===== config.mk =====
export PLATFORM = asap7
export DESIGN_NAME = mmio_clint
export DESIGN_NICKNAME = d
export VERILOG_FILES = /design/src/rtl/clint_pkg.sv /design/src/rtl/clint_tick_gen.sv /design/src/rtl/mmio_clint.sv
export SDC_FILE = /design/constraint.sdc
export NUM_CORES = 1
export LEC_CHECK = 0
export ABC_AREA = 0
export BUFFER_PORTS_ARGS = -buffer_cell BUFx2_ASAP7_75t_R
export CAP_MARGIN = 20
export CORE_MARGIN = 1
export CORE_UTILIZATION = 62
export CORNER = BC
export DETAILED_ROUTE_END_ITERATION = 8
export PLACE_DENSITY = 0.83
export REMOVE_ABC_BUFFERS = 1
export SETUP_SLACK_MARGIN = 40.0
export SYNTH_ARGS = -nofsm -noshare
export SYNTH_HDL_FRONTEND = slang
export SYNTH_SLANG_ARGS = --single-unit

===== constraint.sdc =====
# times in ps, capacitances in fF
create_clock -name clk -period 1600 [get_ports clk]
set_input_delay 480 -clock clk [delete_from_list [all_inputs] [get_ports clk]]
set_output_delay 480 -clock clk [all_outputs]
set_load 5 [all_outputs]

===== src/rtl/clint_pkg.sv =====
// clint_pkg: offsets, types and address helpers shared by the CLINT.
// Offsets are 16-bit byte offsets relative to the block base address.
package clint_pkg;

  localparam logic [15:0] MSIP_OFF        = 16'h0000;
  localparam logic [15:0] MTIMECMP_LO_OFF = 16'h4000;
  localparam logic [15:0] MTIMECMP_HI_OFF = 16'h4004;
  localparam logic [15:0] MTIME_LO_OFF    = 16'hBFF8;
  localparam logic [15:0] MTIME_HI_OFF    = 16'hBFFC;

  localparam logic [31:0] SPAN_LAST = 32'h0000_FFFF;

  typedef enum logic {
    IDLE = 1'b0,
    RESP = 1'b1
  } clint_state_t;

  typedef logic [63:0] UInt64;

  // Inclusive unsigned range check.
  function automatic logic x_in_range(
    input logic [31:0] x,
    input logic [31:0] lo,
    input logic [31:0] hi
  );
    return (x >= lo) && (x <= hi);
  endfunction

  // Word alignment: only the two low address bits matter.
  function automatic logic ialigned(
    input logic [1:0] a
  );
    return a == 2'b00;
  endfunction

endpackage


===== src/rtl/clint_tick_gen.sv =====
// clint_tick_gen: mtime tick source. Optional prescaler (CLINT_PRESCALER_EN).
// Ports: clk, reset (async, active-high), clear (restart count), tick (out).
module clint_tick_gen #(
  parameter int unsigned TICK_DIV = 1
) (
  input  logic clk,
  input  logic reset,
  input  logic clear,
  output logic tick
);

`ifdef CLINT_PRESCALER_EN

  localparam logic [15:0] LAST = 16'(TICK_DIV - 1);

  logic [15:0] count;

  // The tick is asserted on the cycle whose edge wraps the count to 0.
  assign tick = (count == LAST);

  always_ff @(posedge clk or posedge reset) begin
    if (reset) begin
      count <= '0;
    end else if (clear || tick) begin
      count <= '0;
    end else begin
      count <= count + 16'd1;
    end
  end

`else

  logic unused_ok;

  assign unused_ok = &{1'b0, clk, reset, clear};
  assign tick      = 1'b1;

`endif

endmodule


===== src/rtl/mmio_clint.sv =====
// mmio_clint: CLINT responder (msip, mtimecmp, mtime) with valid/ready MMIO.
// Ports: clk, reset, req_* / resp_* handshakes, mtip, msip. Macro CLINT_PRESCALER_EN.
module mmio_clint
  import clint_pkg::*;
#(
  parameter logic [31:0] BASE           = 32'h0200_0000,
  parameter UInt64       RESET_MTIMECMP = 64'hFFFF_FFFF_FFFF_FFFF,
  parameter int unsigned TICK_DIV       = 1
) (
  input  logic        clk,
  input  logic        reset,
  input  logic        req_valid,
  output logic        req_ready,
  input  logic [31:0] req_addr,
  input  logic        req_wen,
  input  logic [31:0] req_wdata,
  output logic        resp_valid,
  input  logic        resp_ready,
  output logic [31:0] resp_rdata,
  output logic        resp_error,
  output logic        mtip,
  output logic        msip
);

  localparam logic [31:0] LAST = BASE + SPAN_LAST;

  clint_state_t state;

  UInt64 mtime;
  UInt64 mtimecmp;
  logic  msip_q;

  logic [15:0] off;
  logic        in_rng;
  logic        aligned;
  logic        ok;
  logic        sel_msip;
  logic        sel_cmp_lo;
  logic        sel_cmp_hi;
  logic        sel_time_lo;
  logic        sel_time_hi;
  logic        err;
  logic [31:0] rd;

  logic accept;
  logic wr;
  logic we_msip;
  logic we_cmp_lo;
  logic we_cmp_hi;
  logic we_time_lo;
  logic we_time_hi;
  logic tick;

  assign req_ready  = (state == IDLE);
  assign resp_valid = (state == RESP);
  assign msip       = msip_q;

  assign accept = req_valid && req_ready;
  assign wr     = accept && req_wen;

  // Only the low 16 offset bits select a register; the range check
  // covers the rest of the address.
  always_comb begin
    off         = req_addr[15:0] - BASE[15:0];
    in_rng      = x_in_range(req_addr, BASE, LAST);
    aligned     = ialigned(req_addr[1:0]);
    ok          = in_rng && aligned;
    sel_msip    = ok && (off == MSIP_OFF);
    sel_cmp_lo  = ok && (off == MTIMECMP_LO_OFF);
    sel_cmp_hi  = ok && (off == MTIMECMP_HI_OFF);
    sel_time_lo = ok && (off == MTIME_LO_OFF);
    sel_time_hi = ok && (off == MTIME_HI_OFF);
    err         = !(sel_msip || sel_cmp_lo || sel_cmp_hi ||
                    sel_time_lo || sel_time_hi);
  end

  always_comb begin
    rd = '0;
    unique case (1'b1)
      sel_msip:    rd = {31'd0, msip_q};
      sel_cmp_lo:  rd = mtimecmp[31:0];
      sel_cmp_hi:  rd = mtimecmp[63:32];
      sel_time_lo: rd = mtime[31:0];
      sel_time_hi: rd = mtime[63:32];
      default:     rd = '0;
    endcase
  end

  assign we_msip    = wr && sel_msip;
  assign we_cmp_lo  = wr && sel_cmp_lo;
  assign we_cmp_hi  = wr && sel_cmp_hi;
  assign we_time_lo = wr && sel_time_lo;
  assign we_time_hi = wr && sel_time_hi;

  clint_tick_gen #(
    .TICK_DIV(TICK_DIV)
  ) u_tick (
    .clk  (clk),
    .reset(reset),
    .clear(we_time_lo || we_time_hi),
    .tick (tick)
  );

  always_ff @(posedge clk or posedge reset) begin
    if (reset) begin
      msip_q   <= 1'b0;
      mtimecmp <= RESET_MTIMECMP;
    end else begin
      if (we_msip) begin
        msip_q <= req_wdata[0];
      end
      if (we_cmp_lo) begin
        mtimecmp[31:0] <= req_wdata;
      end
      if (we_cmp_hi) begin
        mtimecmp[63:32] <= req_wdata;
      end
    end
  end

  // A half write wins over the tick; the other half is left as it was,
  // with no carry between halves on that edge.
  always_ff @(posedge clk or posedge reset) begin
    if (reset) begin
      mtime <= '0;
    end else if (we_time_lo) begin
      mtime <= {mtime[63:32], req_wdata};
    end else if (we_time_hi) begin
      mtime <= {req_wdata, mtime[31:0]};
    end else if (tick) begin
      mtime <= mtime + 64'd1;
    end
  end

  // Registered compare on pre-edge values: one cycle of lag.
  always_ff @(posedge clk or posedge reset) begin
    if (reset) begin
      mtip <= 1'b0;
    end else begin
      mtip <= (mtime >= mtimecmp);
    end
  end

  always_ff @(posedge clk or posedge reset) begin
    if (reset) begin
      state      <= IDLE;
      resp_rdata <= '0;
      resp_error <= 1'b0;
    end else begin
      unique case (state)
        IDLE: begin
          if (req_valid) begin
            state      <= RESP;
            resp_rdata <= (err || req_wen) ? 32'd0 : rd;
            resp_error <= err;
          end
        end
        RESP: begin
          if (resp_ready) begin
            state      <= IDLE;
            resp_rdata <= '0;
            resp_error <= 1'b0;
          end
        end
        default: begin
          state <= IDLE;
        end
      endcase
    end
  end

endmodule

### After elaboration in Yosys (flattened, before gate mapping)

Index checks and enable logic that the tools add are counted.

| cells by class | value |
|---|---|
| bitwise gates (word level) | 1 |
| add/subtract/negate cells | 1 |
| eq/ne operators | 7 |
| $lt $le $gt $ge | 3 |
| shifts and indexed selects | 0 |
| multipliers | 0 |
| mux-type cells | 13 |
| div/mod/pow operators | 0 |
| reductions and logical operators | 23 |

Operator list:

| cell | number |
|---|---|
| $pmux W32 S5 | 1 |
| $mux W32 | 4 |
| $add A64 B1 Y64 const B | 1 |
| $ge A64 B64 Y1 | 1 |
| $mux W64 | 1 |
| $pmux W32 S2 | 1 |
| $eq A16 B15 Y1 const B | 2 |
| $eq A16 B16 Y1 const B | 2 |
| $ge A32 B26 Y1 const B | 1 |
| $le A32 B26 Y1 const B | 1 |
| $logic_not A16 Y1 | 1 |
| $logic_and A1 B1 Y1 | 14 |
| $ne A2 B2 Y1 const B | 3 |
| $logic_or A1 B1 Y1 | 5 |
| $mux W1 | 4 |
| $pmux W1 S2 | 2 |
| $logic_not A2 Y1 | 1 |
| $reduce_and A2 Y1 | 1 |
| $logic_not A1 Y1 | 1 |
| $not A1 Y1 | 1 |

| word-level totals | value |
|---|---|
| logic and storage cells | 57 |
| bits in writable memories | 0 |
| bits in registers | 164 |
| bits in latches | 0 |
| ROM bits | 0 |
| output and inout port bits | 37 |
| memories kept | 0 |
| input bits | 69 |

### Longest topological paths before layout

Gate-level depths: netlist (run 1).

| logic depth | value |
|---|---|
| word-level depth | 13 |
| mapped depth | 11 |
| gate-level depth less buffers | 8 |

### By module

From an unflattened synthesis (run 1), not the netlist that was laid out.

| unflattened totals | value |
|---|---|
| cells, all modules | 1113 |
| area, all modules | 157.100 µm² |

By module, submodules not included:

| module | cells each | instances | area each (µm²) |
|---|---|---|---|
| mmio_clint | 1111 | 1 | 156.983 |
| clint_tick_gen | 2 | 1 | 0.117 |

### Worst setup path before layout (run 1)

Ideal clock, no wire load.

| timing path | value |
|---|---|
| path type | input to register |
| start point | input port req_addr[28] |
| end point | register resp_rdata[0] |
| cell stages on the path | 11 |
| arrival | 731.0 ps |
| setup time | 15.7 ps |
| data required time | 1584.3 ps |
| slack | 853.4 ps |
| path through | OR4x1 -> OR5x1 -> OR3x1 -> OR4x1 -> BUFx2 -> AO21x1 -> AND2x2 -> OR3x1 -> BUFx2 -> BUFx2 -> OAI22x1 |

| on the way | value |
|---|---|
| word-level cells in the longest chain between the ends | 13 |

Ends and longest elaborated chain:

| item | RTL line | text |
|---|---|---|
| start: declaration | mmio_clint.sv:14 | `input logic [31:0] req_addr,` |
| $ge A32 B26 Y1 or $le A32 B26 Y1 (tied branches) | clint_pkg.sv:26 | `return (x >= lo) && (x <= hi);` |
| $logic_and A1 B1 Y1 * | clint_pkg.sv:26 |  |
| $logic_and A1 B1 Y1 * | mmio_clint.sv:67 | `ok = in_rng && aligned;` |
| $logic_and A1 B1 Y1 (on tied branches) | mmio_clint.sv:68, mmio_clint.sv:69 |  |
| $logic_or A1 B1 Y1 (3 in series) | mmio_clint.sv:73 | `err = !(sel_msip \|\| sel_cmp_lo \|\| sel_cmp_hi \|\|` |
| $logic_or A1 B1 Y1 | mmio_clint.sv:74 | `sel_time_lo \|\| sel_time_hi);` |
| $logic_not A1 Y1 | mmio_clint.sv:73 |  |
| $logic_or A1 B1 Y1 | mmio_clint.sv:154 | `resp_rdata <= (err \|\| req_wen) ? 32'd0 : rd;` |
| $mux W32 * | mmio_clint.sv:154 |  |
| $mux W32 * | mmio_clint.sv:152 | `if (req_valid) begin` |
| $pmux W32 S2 * | mmio_clint.sv:150 | `unique case (state)` |
| end signal: assignment | mmio_clint.sv:154 |  |
| end: declaration | mmio_clint.sv:19 | `output logic [31:0] resp_rdata,` |

Mark *: on every way between the ends. The rest lies on a longest branch, timed or not. The select of a mux whose other input is x is not followed.
A chain may end at the register's enable or synchronous reset.

### Final worst setup path (run 1)

| timing path | value |
|---|---|
| start point | input port req_addr[28] |
| end point | register resp_rdata[22] |

Same word-level chain as after synthesis.

==> flow_metrics.tcl, run 1 <==
set metrics [dict create \
    p_int_uw 176 \
    holdPathEnd "resp_rdata[29]" \
    wl_m2_um 1160 \
    clk-insertion-delay-late_ps 65 \
    swShare 0.326 \
    fin_area_um2 177 \
    grt_max_degree 98 \
    r2r-start "mtime[1]" \
    cpMaxStageDelayCell "OR4x1" \
    startpoint "req_addr[28]" \
    core_um2 255 \
    max_freq_ghz 1.13 \
    grt_usage 0.156 \
    initial_core_util 0.627 \
    cts_buffers 17 \
    peakVddDrop_mv 0.700 \
    holdCritPathClass "reg -> reg" \
    required_ps 1643 \
    hold_viol 0 \
    synth_area_leaders "DFFASRHQNx1 39%, OA21x2 6.2%, AO21x1 5.4%" \
    numPortBuffers 105 \
    max_stage_delay_ps 118 \
    combinationalPowerShare 0.088 \
    n_antenna_cell 0 \
    power.leakage_uw 0.100 \
    path_buf_inv 1 \
    drt-pass1-iter-count 4 \
    grt-ovfl-total 0 \
    dr.max_layer_used "M5" \
    viasPerCell 9.00 \
    die_y_um 18.1 \
    drc 0 \
    rsz0062_at_grt "no" \
    finalWirelength_um 4240 \
    clock_skew_ps 5.02 \
    tritoncts "built" \
    wl_m3_um 2150 \
    synth_ff_type "DFFASRHQNx1" \
    place_area_um2 172 \
    outcome "finished clean" \
    crit_family "simple AND/OR/NAND/NOR gates" \
    num_io_pins 106 \
    grt_pass1_vias 12000 \
    syn2layout_area_growth_pct 10.6 \
    wl_m4_um 791 \
    end_kind "register" \
    seqPwrFrac 0.383 \
    path_max_fanout 36 \
    hp-start "resp_rdata[29]" \
    tns_ps 0 \
    cts_resized 0 \
    p_sw_uw 85.2 \
    via_count 13400 \
    path_clk_slew_ps 14 \
    avgSynthCellArea_um2 0.137 \
    yosysWarnings 1 \
    die_area_um2 327 \
    path_class "in -> reg" \
    layout.nets 1430 \
    r2r_cells 8 \
    syn-cell-area_um2 160 \
    slew_viol_final 0 \
    yosysTopAreaCellShare 0.388 \
    cts_hold_buf 0 \
    drv_cap 0 \
    yosys.area.top_type "DFFASRHQNx1" \
    wl_per_cell_um 2.84 \
    r2r_end "mtime[58]" \
    relSlewSlack 0.266 \
    drt-initial-drc-count 460 \
    worstMarginPinSlew_ps 235 \
    whs_ps 38.6 \
    dieWidth_um 18.1 \
    synth_seq_cells 164 \
    whs_path_depth 1 \
    pre_cts_ws_ps 668 \
    p_clk_frac 0.529 \
    layout-drive-gt1-share 0.292 \
    htreeDepth 4 \
    rows 59 \
    synth_cell_types 35 \
    async_flop_share 1.00 \
    hpwlAfterDp_um 2790 \
    fin_ws_ps 718 \
    cts_root_buf "BUFx4" \
    cp.arrival_ps 925 \
    setup_viol_count_final 0 \
    r2r_slack_ps 1189 \
    crit_path_cell_trace "BUFx2 -> OR4x1 -> OR5x1 -> OR3x1 -> OR4x1 -> OR3x1 -> OA222x2 -> OAI22x1" \
    routabilityCongestion 0.602 \
    powerDensity_nw_per_um2 1480 \
    critPathLaunchType "input pin" \
    grt_pass1_wl_um 6450 \
    ant_nets 0 \
    syn_inst 1165 \
    ys_seq_area_frac 0.388 \
    min_period_ps 882 \
    postCtsSetupRepairBufs 0 \
    fin_crit_sh 0.551 \
    max-clock-path-buffers 2 \
    cts.sinks 164 \
]
cells in the mapped netlist, drive strengths merged (17+ instances only):
master and count:
OAI21 38, OA33 32, OAI22 37, OA222 33
OA211 20, OR4 44, BUF 99, INV 152
NAND2 73, AO22 20, OA21 98, DFFASRHQN 164
OR3 63, AOI22 17, OR5 19, AO32 34
AO21 99
layout by cell type (no fill, tap or decap), drive strengths merged:
| cell type | instances |
|---|---|
| DFFASRHQN | 164 |
| TIEHI | 164 |
| INV | 163 |
| BUF | 132 |
| AO21 | 99 |
| OA21 | 98 |
| NAND2 | 73 |
| OR3 | 63 |
| OR4 | 44 |
| OAI21 | 38 |
| OAI22 | 37 |
| AO32 | 34 |
| OA222 | 33 |
| OA33 | 32 |
| OA211 | 20 |
| AO22 | 20 |
| OR5 | 19 |
| AOI22 | 17 |
| OR2 | 16 |
| NOR2 | 16 |
| XNOR2 | 16 |
| AND2 | 13 |
| AO221 | 12 |
| MAJ | 10 |
| XOR2 | 9 |
| AND3 | 7 |
| AOI21 | 7 |
| OA22 | 6 |
| NOR3 | 5 |
| AOI211 | 2 |
| AO222 | 1 |
| AND4 | 1 |
| AOI221 | 1 |
| CKINVDC | 1 |
per-layer routing:
layer	vias up	GRT usage
M5	0	0.0339
M1	4564	-
M4	140	0.0495
M2	7225	0.348
M3	1488	0.333
M6	0	0
M7	-	0
kinds of logic (layout without fill, tap and decap cells):
logic type / count (synthesis) / in the layout / synth area share
other: 1 / 164 / 0.000273
buffers and inverters: 251 / 296 / 0.0876
xor gates and xnor gates: 25 / 25 / 0.0250
DFF: 164 / 164 / 0.388
AOI/OAI and AO/OA: 457 / 457 / 0.340
adders and majority gates: 10 / 10 / 0.00820
and+or+nand+nor: 257 / 257 / 0.150
power groups by stage:
stage	logic, uW	registers, uW	clock network [uW]
2_1_floorplan	12.4	103	0
3_3_place_gp	22.1	103	0
3_5_place_dp	22.5	103	0
4_1_cts	22.5	100	138
5_1_grt	24.0	100	142
6_report	22.9	100	138
worst max path at each step:
stage                                 to  slack, ps  depth (start not counted)
after floorplan              mtimecmp[0]        622                          1
after global placement    resp_rdata[20]        673                          8
after detailed placement  resp_rdata[19]        668                          8
after CTS                 resp_rdata[19]        726                          8
after global routing      resp_rdata[19]        718                          8
final                     resp_rdata[22]        718                          8
area by class of cell:
| type | count | area (um^2) |
|---|---|---|
| clock buffers | 19 | 3.78 |
| clock inverters | 12 | 1.36 |
| fillers | 1341 | 78.3 |
| inverters | 152 | 6.69 |
| multi-input cells | 749 | 83.9 |
| flip-flops and latches | 164 | 62.2 |
| well taps | 118 | 3.44 |
| tie cells | 164 | 7.17 |
| repair buffers | 113 | 8.65 |
per-stage QoR:
step                      utilization  total power [uW]  cells
after floorplan                     -               116   1229
after global placement          0.672               125   1459
final                           0.693               262   1491
after CTS                       0.693               260   1491
after global routing            0.693               266   1491
after detailed placement        0.673               125   1460
worst register-to-register path, delay by kind of cell (launching register included):
| kind | cells | stage delay [ps] |
|---|---|---|
| buffers and inverters | 1 | 6 |
| AND/OR/NAND/NOR | 6 | 300 |
| flip-flops | 1 | 63 |
| AO/OA/AOI/OAI | 1 | 26 |
sequential cells by signal, indices dropped and copies added (netlist names):
| signal | flops |
|---|---|
| mtime | 64 |
| resp_error | 1 |
| msip | 1 |
| resp_valid | 1 |
| resp_rdata | 32 |
| mtimecmp | 64 |
| mtip | 1 |
Power figures use the tool's default switching activity.
==> run 2, diff against run 1 <==
ABC_AREA = 1   (was 0)
PLACE_DENSITY = 0.82   (was 0.83)
clock period = 856 ps   (was 1600 ps; I/O delays follow)
==> run 2 against run 1 <==
Net effect:
- final cell count is 35% higher
- worst hold slack better by 9.7 ps
- first-iteration DRC count is 29% lower
- highest routed layer is now M6
==> flow_metrics.tcl, run 2 <==
set metrics [dict create \
    num_io_pins 106 \
    avgSynthCellArea_um2 0.124 \
    synth_cell_types 40 \
    drt-pass1-iter-count 6 \
    holdPathEnd "resp_error" \
    worstMarginPinSlew_ps 283 \
    grt_max_degree 87 \
    synth_seq_cells 164 \
    synth.top_cells.by_count "241 x INVx1, 225 x NAND2x1, 200 x NOR2x1" \
    n_fill_cell 1769 \
    rsz0062_at_grt "no" \
    n_antenna_cell 0 \
    r2r_slack_ps 533 \
    crit_family "simple AND/OR/NAND/NOR gates" \
    drt-initial-drc-count 325 \
    grt_pass1_vias 14200 \
    required_ps 911 \
    r2r_end "mtime[53]" \
    htreeDepth 4 \
    postCtsSetupRepairBufs 0 \
    ant_nets 0 \
    numPortBuffers 105 \
    final_cells 2010 \
    max_stage_delay_ps 103 \
    yosysTopAreaCellShare 0.300 \
    layout-drive-gt1-share 0.170 \
    path_depth 11 \
    cpMaxStageDelayCell "NOR2x1" \
    path_class "in -> reg" \
    die_area_um2 411 \
    power.leakage_uw 0.126 \
    layout.nets 1933 \
    rows 67 \
    synth_area_leaders "DFFASRHQNx1 30%, NAND2x1 9.5%, NAND3x1 9.1%" \
    r2r_cells 7 \
    startpoint "req_addr[23]" \
    routabilityCongestion 0.622 \
    hp-start "resp_error" \
    register_area_um2 62.2 \
    r2r-start "resp_valid" \
    syn-cell-area_um2 207 \
    hpwlAfterDp_um 3600 \
    dp.cells 1979 \
    grt-ovfl-total 0 \
    multi_input_area_um2 126 \
    yosysMostFrequentCell "INVx1" \
    cp.arrival_ps 620 \
    outcome "finished clean" \
    viasPerCell 7.61 \
    cts_resized 0 \
    syn2layout_area_growth_pct 8.36 \
    finalWirelength_um 4750 \
    cts_root_buf "BUFx4" \
    path_max_fanout 32 \
    layout_common_cells "239 x INVx1, 225 x NAND2x1, 200 x NOR2x1" \
    yosysWarnings 1 \
    grt_pass1_wl_um 7350 \
    whs_path_depth 2 \
    path_common_cell "NOR2x1" \
    grt_usage 0.141 \
    max-clock-path-buffers 2 \
    drc 0 \
    powerDensity_nw_per_um2 2190 \
    drv_cap 0 \
    reg.largest.list "mtime (64), mtimecmp (64), resp_rdata (32)" \
    via_count 15300 \
    syn_inst 1663 \
    relSlewSlack 0.117 \
    dieWidth_um 20.3 \
    place_area_um2 219 \
    tns_ps 0 \
    yosys.area.top_type "DFFASRHQNx1" \
    cts_buffers 17 \
    ys_seq_area_frac 0.300 \
    die_y_um 20.3 \
    peakVddDrop_mv 1.33 \
    min_period_ps 566 \
    clock_skew_ps 5.37 \
    synth_ff_type "DFFASRHQNx1" \
    cts.sinks 164 \
    holdCritPathClass "reg -> reg" \
    final_common_cell "INVx1" \
    tritoncts "built" \
    path_buf_inv 2 \
    hold_viol 0 \
    crit_path_cell_trace "BUFx2 -> NOR2x1 -> NAND2x1 -> NOR2x1 -> NAND3x2 -> NOR2x2 -> NAND2x2 -> NOR2x1 -> BUFx3 -> NAND2x1 -> OAI21x1" \
    async_flop_share 1.00 \
    wl_per_cell_um 2.36 \
    fin_crit_sh 0.661 \
    fin_area_um2 224 \
    initial_core_util 0.629 \
    end_kind "register" \
    path_clk_slew_ps 12 \
    core_um2 329 \
    cts_hold_buf 0 \
    max_freq_ghz 1.77 \
    slew_viol_final 0 \
    setup_viol_count_final 0 \
    clk-insertion-delay-late_ps 66 \
    critPathLaunchType "input pin" \
]
-- run 2: layout make-up --
type	count	area share
Multi-Input combinational cell	1153	0.562
Sequential cell	164	0.277
Inverter	245	0.0482
Timing Repair Buffer	119	0.0406
Tie cell	164	0.0320
Clock buffer	25	0.0205
Tap cell	134	0.0174
Clock inverter	6	0.00221
-- run 2: logic make-up after synthesis --
family	count (synthesis)	share of synthesized area
XOR/XNOR	38	0.0295
adder cells (fa/ha/maj)	11	0.00698
AND/OR/NAND/NOR	696	0.349
other	1	0.000211
AO/OA/AOI/OAI	408	0.223
buffers and inverters	345	0.0906
flip-flops	164	0.300
-- run 2: worst reg2reg max path: cells and delay by family, from the launching register on --
family / cells / stage delay (ps)
simple gates: 3 / 113
flops: 1 / 52
buf+inv: 3 / 133
compound gates: 1 / 8
-- run 2: per-stage QoR --
step	total power [uW]	hold slack (ps)	util	worst slack [ps]
detailed placement	229	47.7	0.666	236
floorplan	212	49.3	-	101
global placement	229	46.4	0.665	243
finish	492	48.2	0.681	290
CTS	492	47.9	0.681	300
global route	504	50.0	0.681	283
-- run 2: how the worst max path moves through the flow --
stage,to
global route,mtime[52]
floorplan,mtimecmp[0]
CTS,mtime[52]
detailed placement,mtime[52]
finish,mtime[52]
global placement,mtime[54]
-- run 2: report_power, final --
| part | switching (uW) | internal [uW] |
|---|---|---|
| clock | 115 | 152 |
| combinational | 40.7 | 10.7 |
| sequential | 0.527 | 173 |
| total | 156 | 336 |
-- run 2: metal layers --
| layer | share of wire | routed length [um] | track usage |
|---|---|---|---|
| M2 | 0.33 | 1570 | 0.319 |
| M3 | 0.52 | 2480 | 0.308 |
| M4 | 0.13 | 598 | 0.0315 |
| M5 | 0.020 | 97 | 0.0258 |
| M6 | 0.00042 | 2 | 0 |
| M7 | 0 | 0 | 0 |
